--- src/rtl/sign_extend.sv ---
// ----------------------------------------------------------------------------
// sign_extend
//
// Immediate generator for the RV32I single-cycle datapath. It pulls the
// immediate field out of a 32-bit instruction word and sign-extends it to
// 32 bits for the ALU / PC adder. The encoding format is chosen by the main
// decoder through ImmSrc. An illegal select produces an all-zero immediate,
// never X. A registered flag also reports the illegal select to debug/trap
// logic.
//
// Ports
//   clk      in   1   system clock, rising edge
//   rst_n    in   1   asynchronous active-low reset, clears every flop
//   In       in   32  instruction word (In[6:0] opcode is not used here)
//   ImmSrc   in   3   000 I, 001 S, 010 B, 011 U, 100 J, 101..111 illegal
//   Imm_Ext  out  32  extended immediate
//   ImmErr   out  1   illegal ImmSrc was seen on the previous rising edge
//
// Build option
//   SIGN_EXTEND_PIPE_EN : when defined, Imm_Ext comes from a 32-bit register
//                         that reloads on every rising edge (1-cycle latency,
//                         resets to 0). ImmErr timing does not change, so it
//                         lines up with the registered immediate. When the
//                         macro is undefined, Imm_Ext is purely combinational.
// ----------------------------------------------------------------------------
module sign_extend (
    input  logic        clk,
    input  logic        rst_n,
    input  logic [31:0] In,
    input  logic [2:0]  ImmSrc,
    output logic [31:0] Imm_Ext,
    output logic        ImmErr
);

    localparam logic [2:0] IMM_I = 3'b000;
    localparam logic [2:0] IMM_S = 3'b001;
    localparam logic [2:0] IMM_B = 3'b010;
    localparam logic [2:0] IMM_U = 3'b011;
    localparam logic [2:0] IMM_J = 3'b100;

    logic        sign;
    logic        illegal;
    logic [31:0] imm_i;
    logic [31:0] imm_s;
    logic [31:0] imm_b;
    logic [31:0] imm_u;
    logic [31:0] imm_j;
    logic [31:0] imm_comb;

    // The opcode bits take no part in immediate extraction. Reducing them
    // into a signal named "unused" marks them as intentionally dropped.
    logic        unused_opcode;
    assign unused_opcode = ^In[6:0];

    // Every format takes its sign from In[31].
    assign sign = In[31];

    // Each format is assembled in parallel. The select mux then chooses one.
    // B and J drop bit 0 because branch and jump targets are halfword aligned.
    // U supplies the upper 20 bits directly, so it needs no extension.
    assign imm_i = {{20{sign}}, In[31:20]};
    assign imm_s = {{20{sign}}, In[31:25], In[11:7]};
    assign imm_b = {{19{sign}}, In[31], In[7], In[30:25], In[11:8], 1'b0};
    assign imm_u = {In[31:12], 12'b0};
    assign imm_j = {{11{sign}}, In[31], In[19:12], In[20], In[30:21], 1'b0};

    // Select codes above J are reserved.
    assign illegal = (ImmSrc > IMM_J);

    // Format select. The zero default covers the reserved codes, so an
    // illegal select produces a clean zero instead of X. A legacy 1-bit
    // driver, zero-extended, lands on I or S without special handling.
    always_comb begin
        imm_comb = 32'h0000_0000;
        case (ImmSrc)
            IMM_I:   imm_comb = imm_i;
            IMM_S:   imm_comb = imm_s;
            IMM_B:   imm_comb = imm_b;
            IMM_U:   imm_comb = imm_u;
            IMM_J:   imm_comb = imm_j;
            default: imm_comb = 32'h0000_0000;
        endcase
    end

    // Illegal-select flag. It is sampled every edge, so it stays high while
    // the select stays reserved and clears on the first edge with a legal
    // select.
    always_ff @(posedge clk or negedge rst_n) begin
        if (!rst_n) begin
            ImmErr <= 1'b0;
        end else begin
            ImmErr <= illegal;
        end
    end

`ifdef SIGN_EXTEND_PIPE_EN
    // Optional output register. It reloads unconditionally every edge, so
    // the immediate and ImmErr both describe the select from the same edge.
    logic [31:0] imm_q;

    always_ff @(posedge clk or negedge rst_n) begin
        if (!rst_n) begin
            imm_q <= 32'h0000_0000;
        end else begin
            imm_q <= imm_comb;
        end
    end

    assign Imm_Ext = imm_q;
`else
    assign Imm_Ext = imm_comb;
`endif

endmodule

--- config.mk ---
export PLATFORM = ihp-sg13g2
export DESIGN_NAME = sign_extend
export DESIGN_NICKNAME = d
export VERILOG_FILES = /design/src/rtl/sign_extend.sv
export SDC_FILE = /design/constraint.sdc
export NUM_CORES = 1
export LEC_CHECK = 0
export ABC_AREA = 0
export ABC_CLOCK_PERIOD_IN_PS = 800
export BUFFER_PORTS_ARGS = -buffer_cell sg13g2_buf_2
export CAP_MARGIN = 25
export CELL_PAD_IN_SITES_DETAIL_PLACEMENT = 1
export CELL_PAD_IN_SITES_GLOBAL_PLACEMENT = 2
export CORE_UTILIZATION = 20
export CTS_BUF_LIST = sg13g2_buf_8
export DETAILED_ROUTE_END_ITERATION = 8
export PLACE_DENSITY_LB_ADDON = 0.1
export SYNTH_ARGS = -nofsm -noshare
export SYNTH_HDL_FRONTEND = slang
export SYNTH_SLANG_ARGS = --single-unit
export TNS_END_PERCENT = 10
--- constraint.sdc ---
create_clock -name clk -period 0.8 [get_ports clk]
set_input_delay 0.04 -clock clk [delete_from_list [all_inputs] [get_ports clk]]
set_output_delay 0.04 -clock clk [all_outputs]
set_load 0.005 [all_outputs]
==> results of run 1 <==
==> synthesized netlist by cell type (all sizes together) (2+ instances only) <==
cell,number,area share [%]
o21ai,8,7.0
nor2b,15,14
and2,2,1.8
nand2b,4,3.5
nor2,5,3.9
nand3,11,9.7
nand4,8,8.5
nand2,3,3.2
nand3b,8,9.9
a21o,12,15
buf,8,15
==> power by group through the flow <==
stage / logic, mW / registers [mW] / clock network, mW
global placement: 0.323 / 0.0711 / 0
detailed placement: 0.328 / 0.0711 / 0
global route: 0.360 / 0.0711 / 0
CTS: 0.329 / 0.0711 / 0
floorplan: 0.168 / 0.0713 / 0
==> metal layers <==
layer | share of wire, % | track usage, % | vias up
Metal5 | 0 | 0 | -
Metal4 | 0 | 0 | 0
Metal3 | 49 | 7.92 | 0
Metal2 | 51 | 10.7 | 352
Metal1 | - | - | 450
==> cells by family (layout without fill, tap and decap cells) <==
| group | count (synthesis) | count (layout) | synth area share (%) |
|---|---|---|---|
| AOI/OAI and AO/OA | 21 | 21 | 23.2 |
| and+or+nand+nor | 57 | 57 | 55.1 |
| buffers and inverters | 9 | 75 | 15.1 |
| DFF | 1 | 1 | 4.75 |
| muxes | 1 | 1 | 1.76 |
==> cells in the final DEF (no fill, tap or decap) <==
master,count
nand3b_1,8
nand2_2,3
nand3_1,11
nand4_1,8
and2_1,2
a21oi_2,1
a21o_1,12
nor2_2,1
mux2_1,1
nor2b_1,12
dfrbpq_1,1
buf_4,1
or2_1,1
nand2b_1,4
buf_1,7
nor2b_2,3
nor2_1,4
inv_1,1
o21ai_1,8
buf_2,66
==> area by class of cell <==
cell class	instances	area (um2)
fill	397	3320
multi-input combinational	79	829
timing repair buffer	74	664
sequential	1	49.0
inverter	1	5.44
==> final timing paths <==
check / from / endpoint / slack [ns]
worst max-delay path: ImmSrc[0] / Imm_Ext[12] / 0.08
worst min-delay path: rst_n / ImmErr / 0.20
max in group asynchronous: rst_n / ImmErr / 0.58
min in group clk: ImmErr / ImmErr / 0.26
==> repair_timing <==
action | 4_1_cts | 5_1_grt
hold buffers | 0 | 0
setup buffers | 0 | 0
endpoints found under the setup margin | 0 | 1
gates resized for setup | 0 | 1
==> impl_metrics.ini, run 1 <==
[floorplan]
taps = 0
start_util_pct = 21.2
core_region_area_um2 = 4870
die_x_um = 107
die_y_um = 107
dieArea_um2 = 11400
ios = 70
rows = 18

[synth]
syn-num-nets = 126
synth_cell_types = 20
ys_ff_latch = 1
syn_inst = 89
netlist_area_um2 = 1030
synthFlopType = dfrbpq_1
synth_area_per_cell_um2 = 11.6
yosys_warnings = 1
ys_seq_area_share_pct = 4.75

[placement]
dp_slack_ns = 0.0673
placed_cell_area_um2 = 1540
place_congestion = 0.563
placedCellCount = 155
port_buffers = 62
dpl.hpwl_um = 3490

[route]
wl_metal4_um = 0
wl_um = 3880
wire_per_inst_um = 25.0
ant_nets = 0
drcViolationCount = 0
vias = 802
wl_metal3_um = 1890
via_per_inst = 5.17
wl_metal2_um = 1990
drtPass1Iterations = 2
first_iter_violations = 28

[timing]
drv_fanout = 0
holdWs_ns = 0.200
fin_crit_ns = 0.720
finalCritPeriodShare_pct = 90.0
setup-violations-final = 0
rsz0062_at_grt = no
maxSlewHeadroom_pct = 92.4
report.final.slew_viol_count = 0
hold_viol_final = 0
fmax_mhz = 1390
fin_ws_ns = 0.0799
tightest_slew_ns = 0.192
fin_tns_setup_ns = 0

[grt]
grt_pass1_wl_um = 6060
grt_max_degree = 9
antenna_found_initial = 0
grt_pass1_vias = 941
grtUsageTotal_pct = 4.57
grt_overflow = 0

[worst_setup_path]
crit_family = simple AND/OR/NAND/NOR gates
cp-end-kind = output pin
critPathMaxStageDelay_ns = 0.17
path_buf_inv = 3
start_kind = input port
path_depth = 6
crit_arrival_ns = 0.68
slowest_stage = nor2b_2
path_common_cell = buf_2
crit_fanout = 8
worstSetupPathType = in -> out
worstPathRequired_ns = 0.76
path_cells = buf_2 > buf_4 > nor2b_2 > nand3b_1 > nand4_1 > buf_2

[finish]
antennaDiodeCount = 0
drive_above_1_share_pct = 48.4
area_growth_pct = 50.2
finalInstanceArea_um2 = 1550
largest_reg_flops = 1
stdcell_count = 155
fin_util_pct = 31.8
finalNetCount = 194
top_register = ImmErr
largest_registers = ImmErr x1

[power]
pwr_density_cell_nw_per_um2 = 255
p_comb_share_pct = 81.9
power_mw = 0.394
p_comb_mw = 0.323
swShare_pct = 36.8
seqPwrFrac_pct = 18.0
power_leader = combinational cells
switchingPower_mw = 0.145
ir_drop_mv = 1.29
pg_seq_mw = 0.0710
intPower_mw = 0.249
p_leak_nw = 201

[hold_path]
hold_path.class = in -> async

[run_status]
status = completed

[cts]
path_clk_slew_ns = 0

[flow_run]
max_cap_violations = 0
(Power assumes the default switching activity.)
==> run 2: changes to the inputs <==
--- a/config.mk
+++ b/config.mk
@@ -9,12 +9,10 @@
 export ABC_CLOCK_PERIOD_IN_PS = 800
 export BUFFER_PORTS_ARGS = -buffer_cell sg13g2_buf_2
 export CAP_MARGIN = 25
-export CELL_PAD_IN_SITES_DETAIL_PLACEMENT = 1
-export CELL_PAD_IN_SITES_GLOBAL_PLACEMENT = 2
-export CORE_UTILIZATION = 20
+export CORE_AREA = 18 18 81 84
 export CTS_BUF_LIST = sg13g2_buf_8
 export DETAILED_ROUTE_END_ITERATION = 8
-export PLACE_DENSITY_LB_ADDON = 0.1
+export DIE_AREA = 0 0 99 102
 export SYNTH_ARGS = -nofsm -noshare
 export SYNTH_HDL_FRONTEND = slang
 export SYNTH_SLANG_ARGS = --single-unit
==> run 2 against run 1 <==
Hold slack lost 0.0020 ns; sequential power about the same; via count increased by 2.2%; largest cell class unchanged; largest power group unchanged; highest routed layer is now Metal4.
==> impl_metrics.ini, run 2 (synthesis gave the netlist of run 1 again) <==
[run_status]
status = completed

[floorplan]
die_y_um = 102
taps = 0
die_x_um = 99
core_region_area_um2 = 4010
start_util_pct = 25.7
ios = 70
rows = 17
dieArea_um2 = 10100

[power]
intPower_mw = 0.251
switchingPower_mw = 0.146
pwr_density_cell_nw_per_um2 = 256
pg_seq_mw = 0.0711
ir_drop_mv = 0.882
p_leak_nw = 164
power_leader = combinational cells
swShare_pct = 36.8
seqPwrFrac_pct = 17.9
p_comb_mw = 0.325
p_comb_share_pct = 82.0

[cts]
ctsResizeCount = 0
hold_buffers = 0
path_clk_slew_ns = 0
post_cts.repair.setup_buffers = 0

[grt]
grt_max_degree = 9
grtUsageTotal_pct = 4.91
grt_overflow = 0
antenna_found_initial = 0
grt_pass1_vias = 841
grt_pass1_wl_um = 5690

[route]
via_per_inst = 5.36
top_layer_used = Metal4
drcViolationCount = 0
first_iter_violations = 47
wl_um = 3790
wl_metal3_um = 1770
wl_metal2_um = 1990
drtPass1Iterations = 4
vias = 820
wire_per_inst_um = 24.8
wl_metal4_um = 24
ant_nets = 0

[worst_setup_path]
path_depth = 6
start_kind = input port
path_cells = buf_2 > a21o_1 > a21oi_2 > buf_2 > a21o_1 > buf_2
crit_arrival_ns = 0.69
path_common_cell = buf_2
crit_family = compound AO/OA/AOI/OAI gates
crit_fanout = 8
worstPathRequired_ns = 0.76
slowest_stage = a21o_1
worstSetupPathType = in -> out
cp-end-kind = output pin
path_buf_inv = 3
critPathMaxStageDelay_ns = 0.15

[hold_path]
hold_path.class = in -> async

[finish]
multiInputGateArea_um2 = 833
antennaDiodeCount = 0
drive_above_1_share_pct = 50.3
area_growth_pct = 50.2
finalNetCount = 192
seq_area_um2 = 49.0
mostFrequentLayoutCell = buf_2
top_register = ImmErr
finalInstanceArea_um2 = 1550
final_cell_mix = buf_2, a21o_1, nor2b_1, nand3_1
largest_registers = ImmErr x1
largest_reg_flops = 1
fillerInstances = 270

[placement]
place_congestion = 0.605
placed_cell_area_um2 = 1540
dpl.hpwl_um = 3320
port_buffers = 62
dp_slack_ns = 0.0381

[timing]
fin_ws_ns = 0.0707
finalCritPeriodShare_pct = 91.2
tightest_slew_ns = 0.174
fin_crit_ns = 0.729
fmax_mhz = 1370
maxSlewHeadroom_pct = 93.1
report.final.slew_viol_count = 0
hold_viol_final = 0
setup-violations-final = 0
drv_fanout = 0

[flow_run]
max_cap_violations = 0
[run 2: worst max path at each step]
| stage | from | endpoint | slack [ns] |
|---|---|---|---|
| 6_report | ImmSrc[2] | Imm_Ext[22] | 0.07 |
| 5_1_grt | ImmSrc[0] | Imm_Ext[1] | -0.003 |
| 4_1_cts | ImmSrc[1] | Imm_Ext[1] | 0.04 |
| 3_5_place_dp | ImmSrc[1] | Imm_Ext[1] | 0.04 |
| 3_3_place_gp | ImmSrc[2] | Imm_Ext[21] | 0.08 |
| 2_1_floorplan | ImmSrc[1] | Imm_Ext[12] | 0.35 |
[run 2: metrics by stage]
step	std cells	TNS, ns	hold slack [ns]	power (mW)	util [%]
after floorplan	89	0	0.137	0.239	-
after global placement	153	0	0.199	0.387	38.3
after detailed placement	153	0	0.199	0.396	38.3
after CTS	153	0	0.199	0.397	38.3
after global routing	153	-0.00286	0.199	0.430	38.6
final	153	0	0.198	0.397	38.6
[run 2: power groups by stage]
stage | logic [mW] | clock network (mW) | registers, mW
CTS | 0.326 | 0 | 0.0711
global placement | 0.316 | 0 | 0.0711
floorplan | 0.168 | 0 | 0.0713
detailed placement | 0.325 | 0 | 0.0710
global route | 0.358 | 0 | 0.0713
[run 2: final cells by class]
class | instances | share of cell area (%)
inverter | 1 | 0.352
multi-input combinational | 79 | 53.8
sequential | 1 | 3.17
timing repair buffer | 72 | 42.7
[run 2: routing by layer]
layer / global-route usage, % / up-vias
Metal1: - / 446
Metal5: 0 / -
Metal2: 12.5 / 364
Metal3: 7.62 / 10
Metal4: 0 / 0
==> run 3: changes to the inputs <==
--- a/config.mk
+++ b/config.mk
@@ -13,6 +13,7 @@
 export CTS_BUF_LIST = sg13g2_buf_8
 export DETAILED_ROUTE_END_ITERATION = 8
 export DIE_AREA = 0 0 99 102
+export RECOVER_POWER = 100
 export SYNTH_ARGS = -nofsm -noshare
 export SYNTH_HDL_FRONTEND = slang
 export SYNTH_SLANG_ARGS = --single-unit
==> run 3 against run 2 <==
Final area is 3.0% lower; critical path depth stayed put; routed wire length is 0.26% higher; sequential share of layout area is 0.10 points higher; die area stayed put; critical path type unchanged; total power is 5.1% lower.
==> impl_metrics.ini, run 3 (synthesis gave the netlist of run 1 again) <==
[run_status]
status = completed

[worst_setup_path]
start_kind = input port
crit_fanout = 8
worstPathRequired_ns = 0.76
worstSetupPathType = in -> out
cp-end-kind = output pin
crit_arrival_ns = 0.69

[timing]
rsz0062_at_grt = no
fin_ws_ns = 0.0651
finalCritPeriodShare_pct = 91.9
fmax_mhz = 1360
hold_viol_final = 0
drv_fanout = 0
tightest_slew_ns = 0.176
fin_tns_setup_ns = 0
setup-violations-final = 0
maxSlewHeadroom_pct = 93.0
fin_crit_ns = 0.735
report.final.slew_viol_count = 0

[route]
vias = 832
wire_per_inst_um = 24.8
via_per_inst = 5.44
drcViolationCount = 0
drtPass1Iterations = 4
ant_nets = 0
first_iter_violations = 37
wl_um = 3800

[finish]
stdcell_count = 153
finalNetCount = 192
fillerInstances = 285
area_growth_pct = 45.6
antennaDiodeCount = 0
top_register = ImmErr
largest_registers = ImmErr x1
final_cell_mix = buf_2, buf_1, a21o_1
largest_reg_flops = 1
finalInstanceArea_um2 = 1500
drive_above_1_share_pct = 34.0
mostFrequentLayoutCell = buf_2

[power]
p_leak_nw = 163
power_mw = 0.376
p_comb_mw = 0.305
pwr_density_cell_nw_per_um2 = 251
swShare_pct = 38.3
switchingPower_mw = 0.144
power_leader = combinational cells
intPower_mw = 0.232
ir_drop_mv = 0.867
seqPwrFrac_pct = 18.9
pg_seq_mw = 0.0710
p_comb_share_pct = 81.1

[floorplan]
die_x_um = 99
rows = 17
start_util_pct = 25.7
ios = 70
taps = 0
die_y_um = 102
dieArea_um2 = 10100
core_region_area_um2 = 4010

[grt]
grt_max_degree = 9
grt_pass1_vias = 841
antenna_found_initial = 0
grt_pass1_wl_um = 5690
grtUsageTotal_pct = 4.91
grt_overflow = 0

[placement]
placedCellCount = 153
place_congestion = 0.605
dpl.hpwl_um = 3320
port_buffers = 62
dp_slack_ns = 0.0381
placed_cell_area_um2 = 1540

[hold_path]
hold_path.class = in -> async

[flow_run]
max_cap_violations = 0

[cts]
path_clk_slew_ns = 0
==> run 3: cell types whose count changed in the layout (fill, tap and decap cells not counted) <==
cell | previous run | this run
buf_1 | 4 | 28
nand2_1 | 0 | 1
buf_2 | 67 | 43
nand2_2 | 3 | 2
==> run 3: timing repair <==
action,CTS,global route
setup endpoints to repair,0,10
setup buffers,0,0
resized for setup,0,4
hold buffers,0,0
==> run 3: worst paths after layout <==
| path | start | to | slack [ns] | depth (start not counted) |
|---|---|---|---|---|
| worst max-delay path | ImmSrc[2] | Imm_Ext[23] | 0.07 | 6 |
| worst min-delay path | rst_n | ImmErr | 0.20 | 1 |
| max in group asynchronous | rst_n | ImmErr | 0.58 | 1 |
| min in group clk | ImmErr | ImmErr | 0.26 | 1 |
==> run 3: layer usage <==
layer,routed length [um],vias to the layer above,global-route usage [%]
Metal1,-,446,-
Metal2,1980,372,12.5
Metal3,1790,14,7.62
Metal4,28,0,0
Metal5,0,-,0
==> run 3: final cells by class <==
class                           instances  area [um2]  share of cell area, %
Timing Repair Buffer                   72         617                   41.1
Multi-Input combinational cell         79         829                   55.3
Sequential cell                         1        49.0                   3.26
Inverter                                1        5.44                  0.363
==> run 3: stage by stage <==
stage               util (%)  hold slack, ns
finish                  37.4           0.198
detailed placement      38.3           0.199
CTS                     38.3           0.199
global placement        38.3           0.199
global route            37.4           0.199
floorplan                  -           0.137
==> run 3: power groups by stage <==
stage,clock (mW),sequential (mW),combinational [mW]
2_1_floorplan,0,0.0713,0.168
3_3_place_gp,0,0.0711,0.316
3_5_place_dp,0,0.0710,0.325
4_1_cts,0,0.0711,0.326
5_1_grt,0,0.0713,0.339
==> run 3: critical path, cell delays in order <==
cell and delay, ns:
buf_2 0.10, a21o_1 0.15, a21oi_2 0.10, buf_2 0.14
a21o_1 0.08, buf_1 0.08
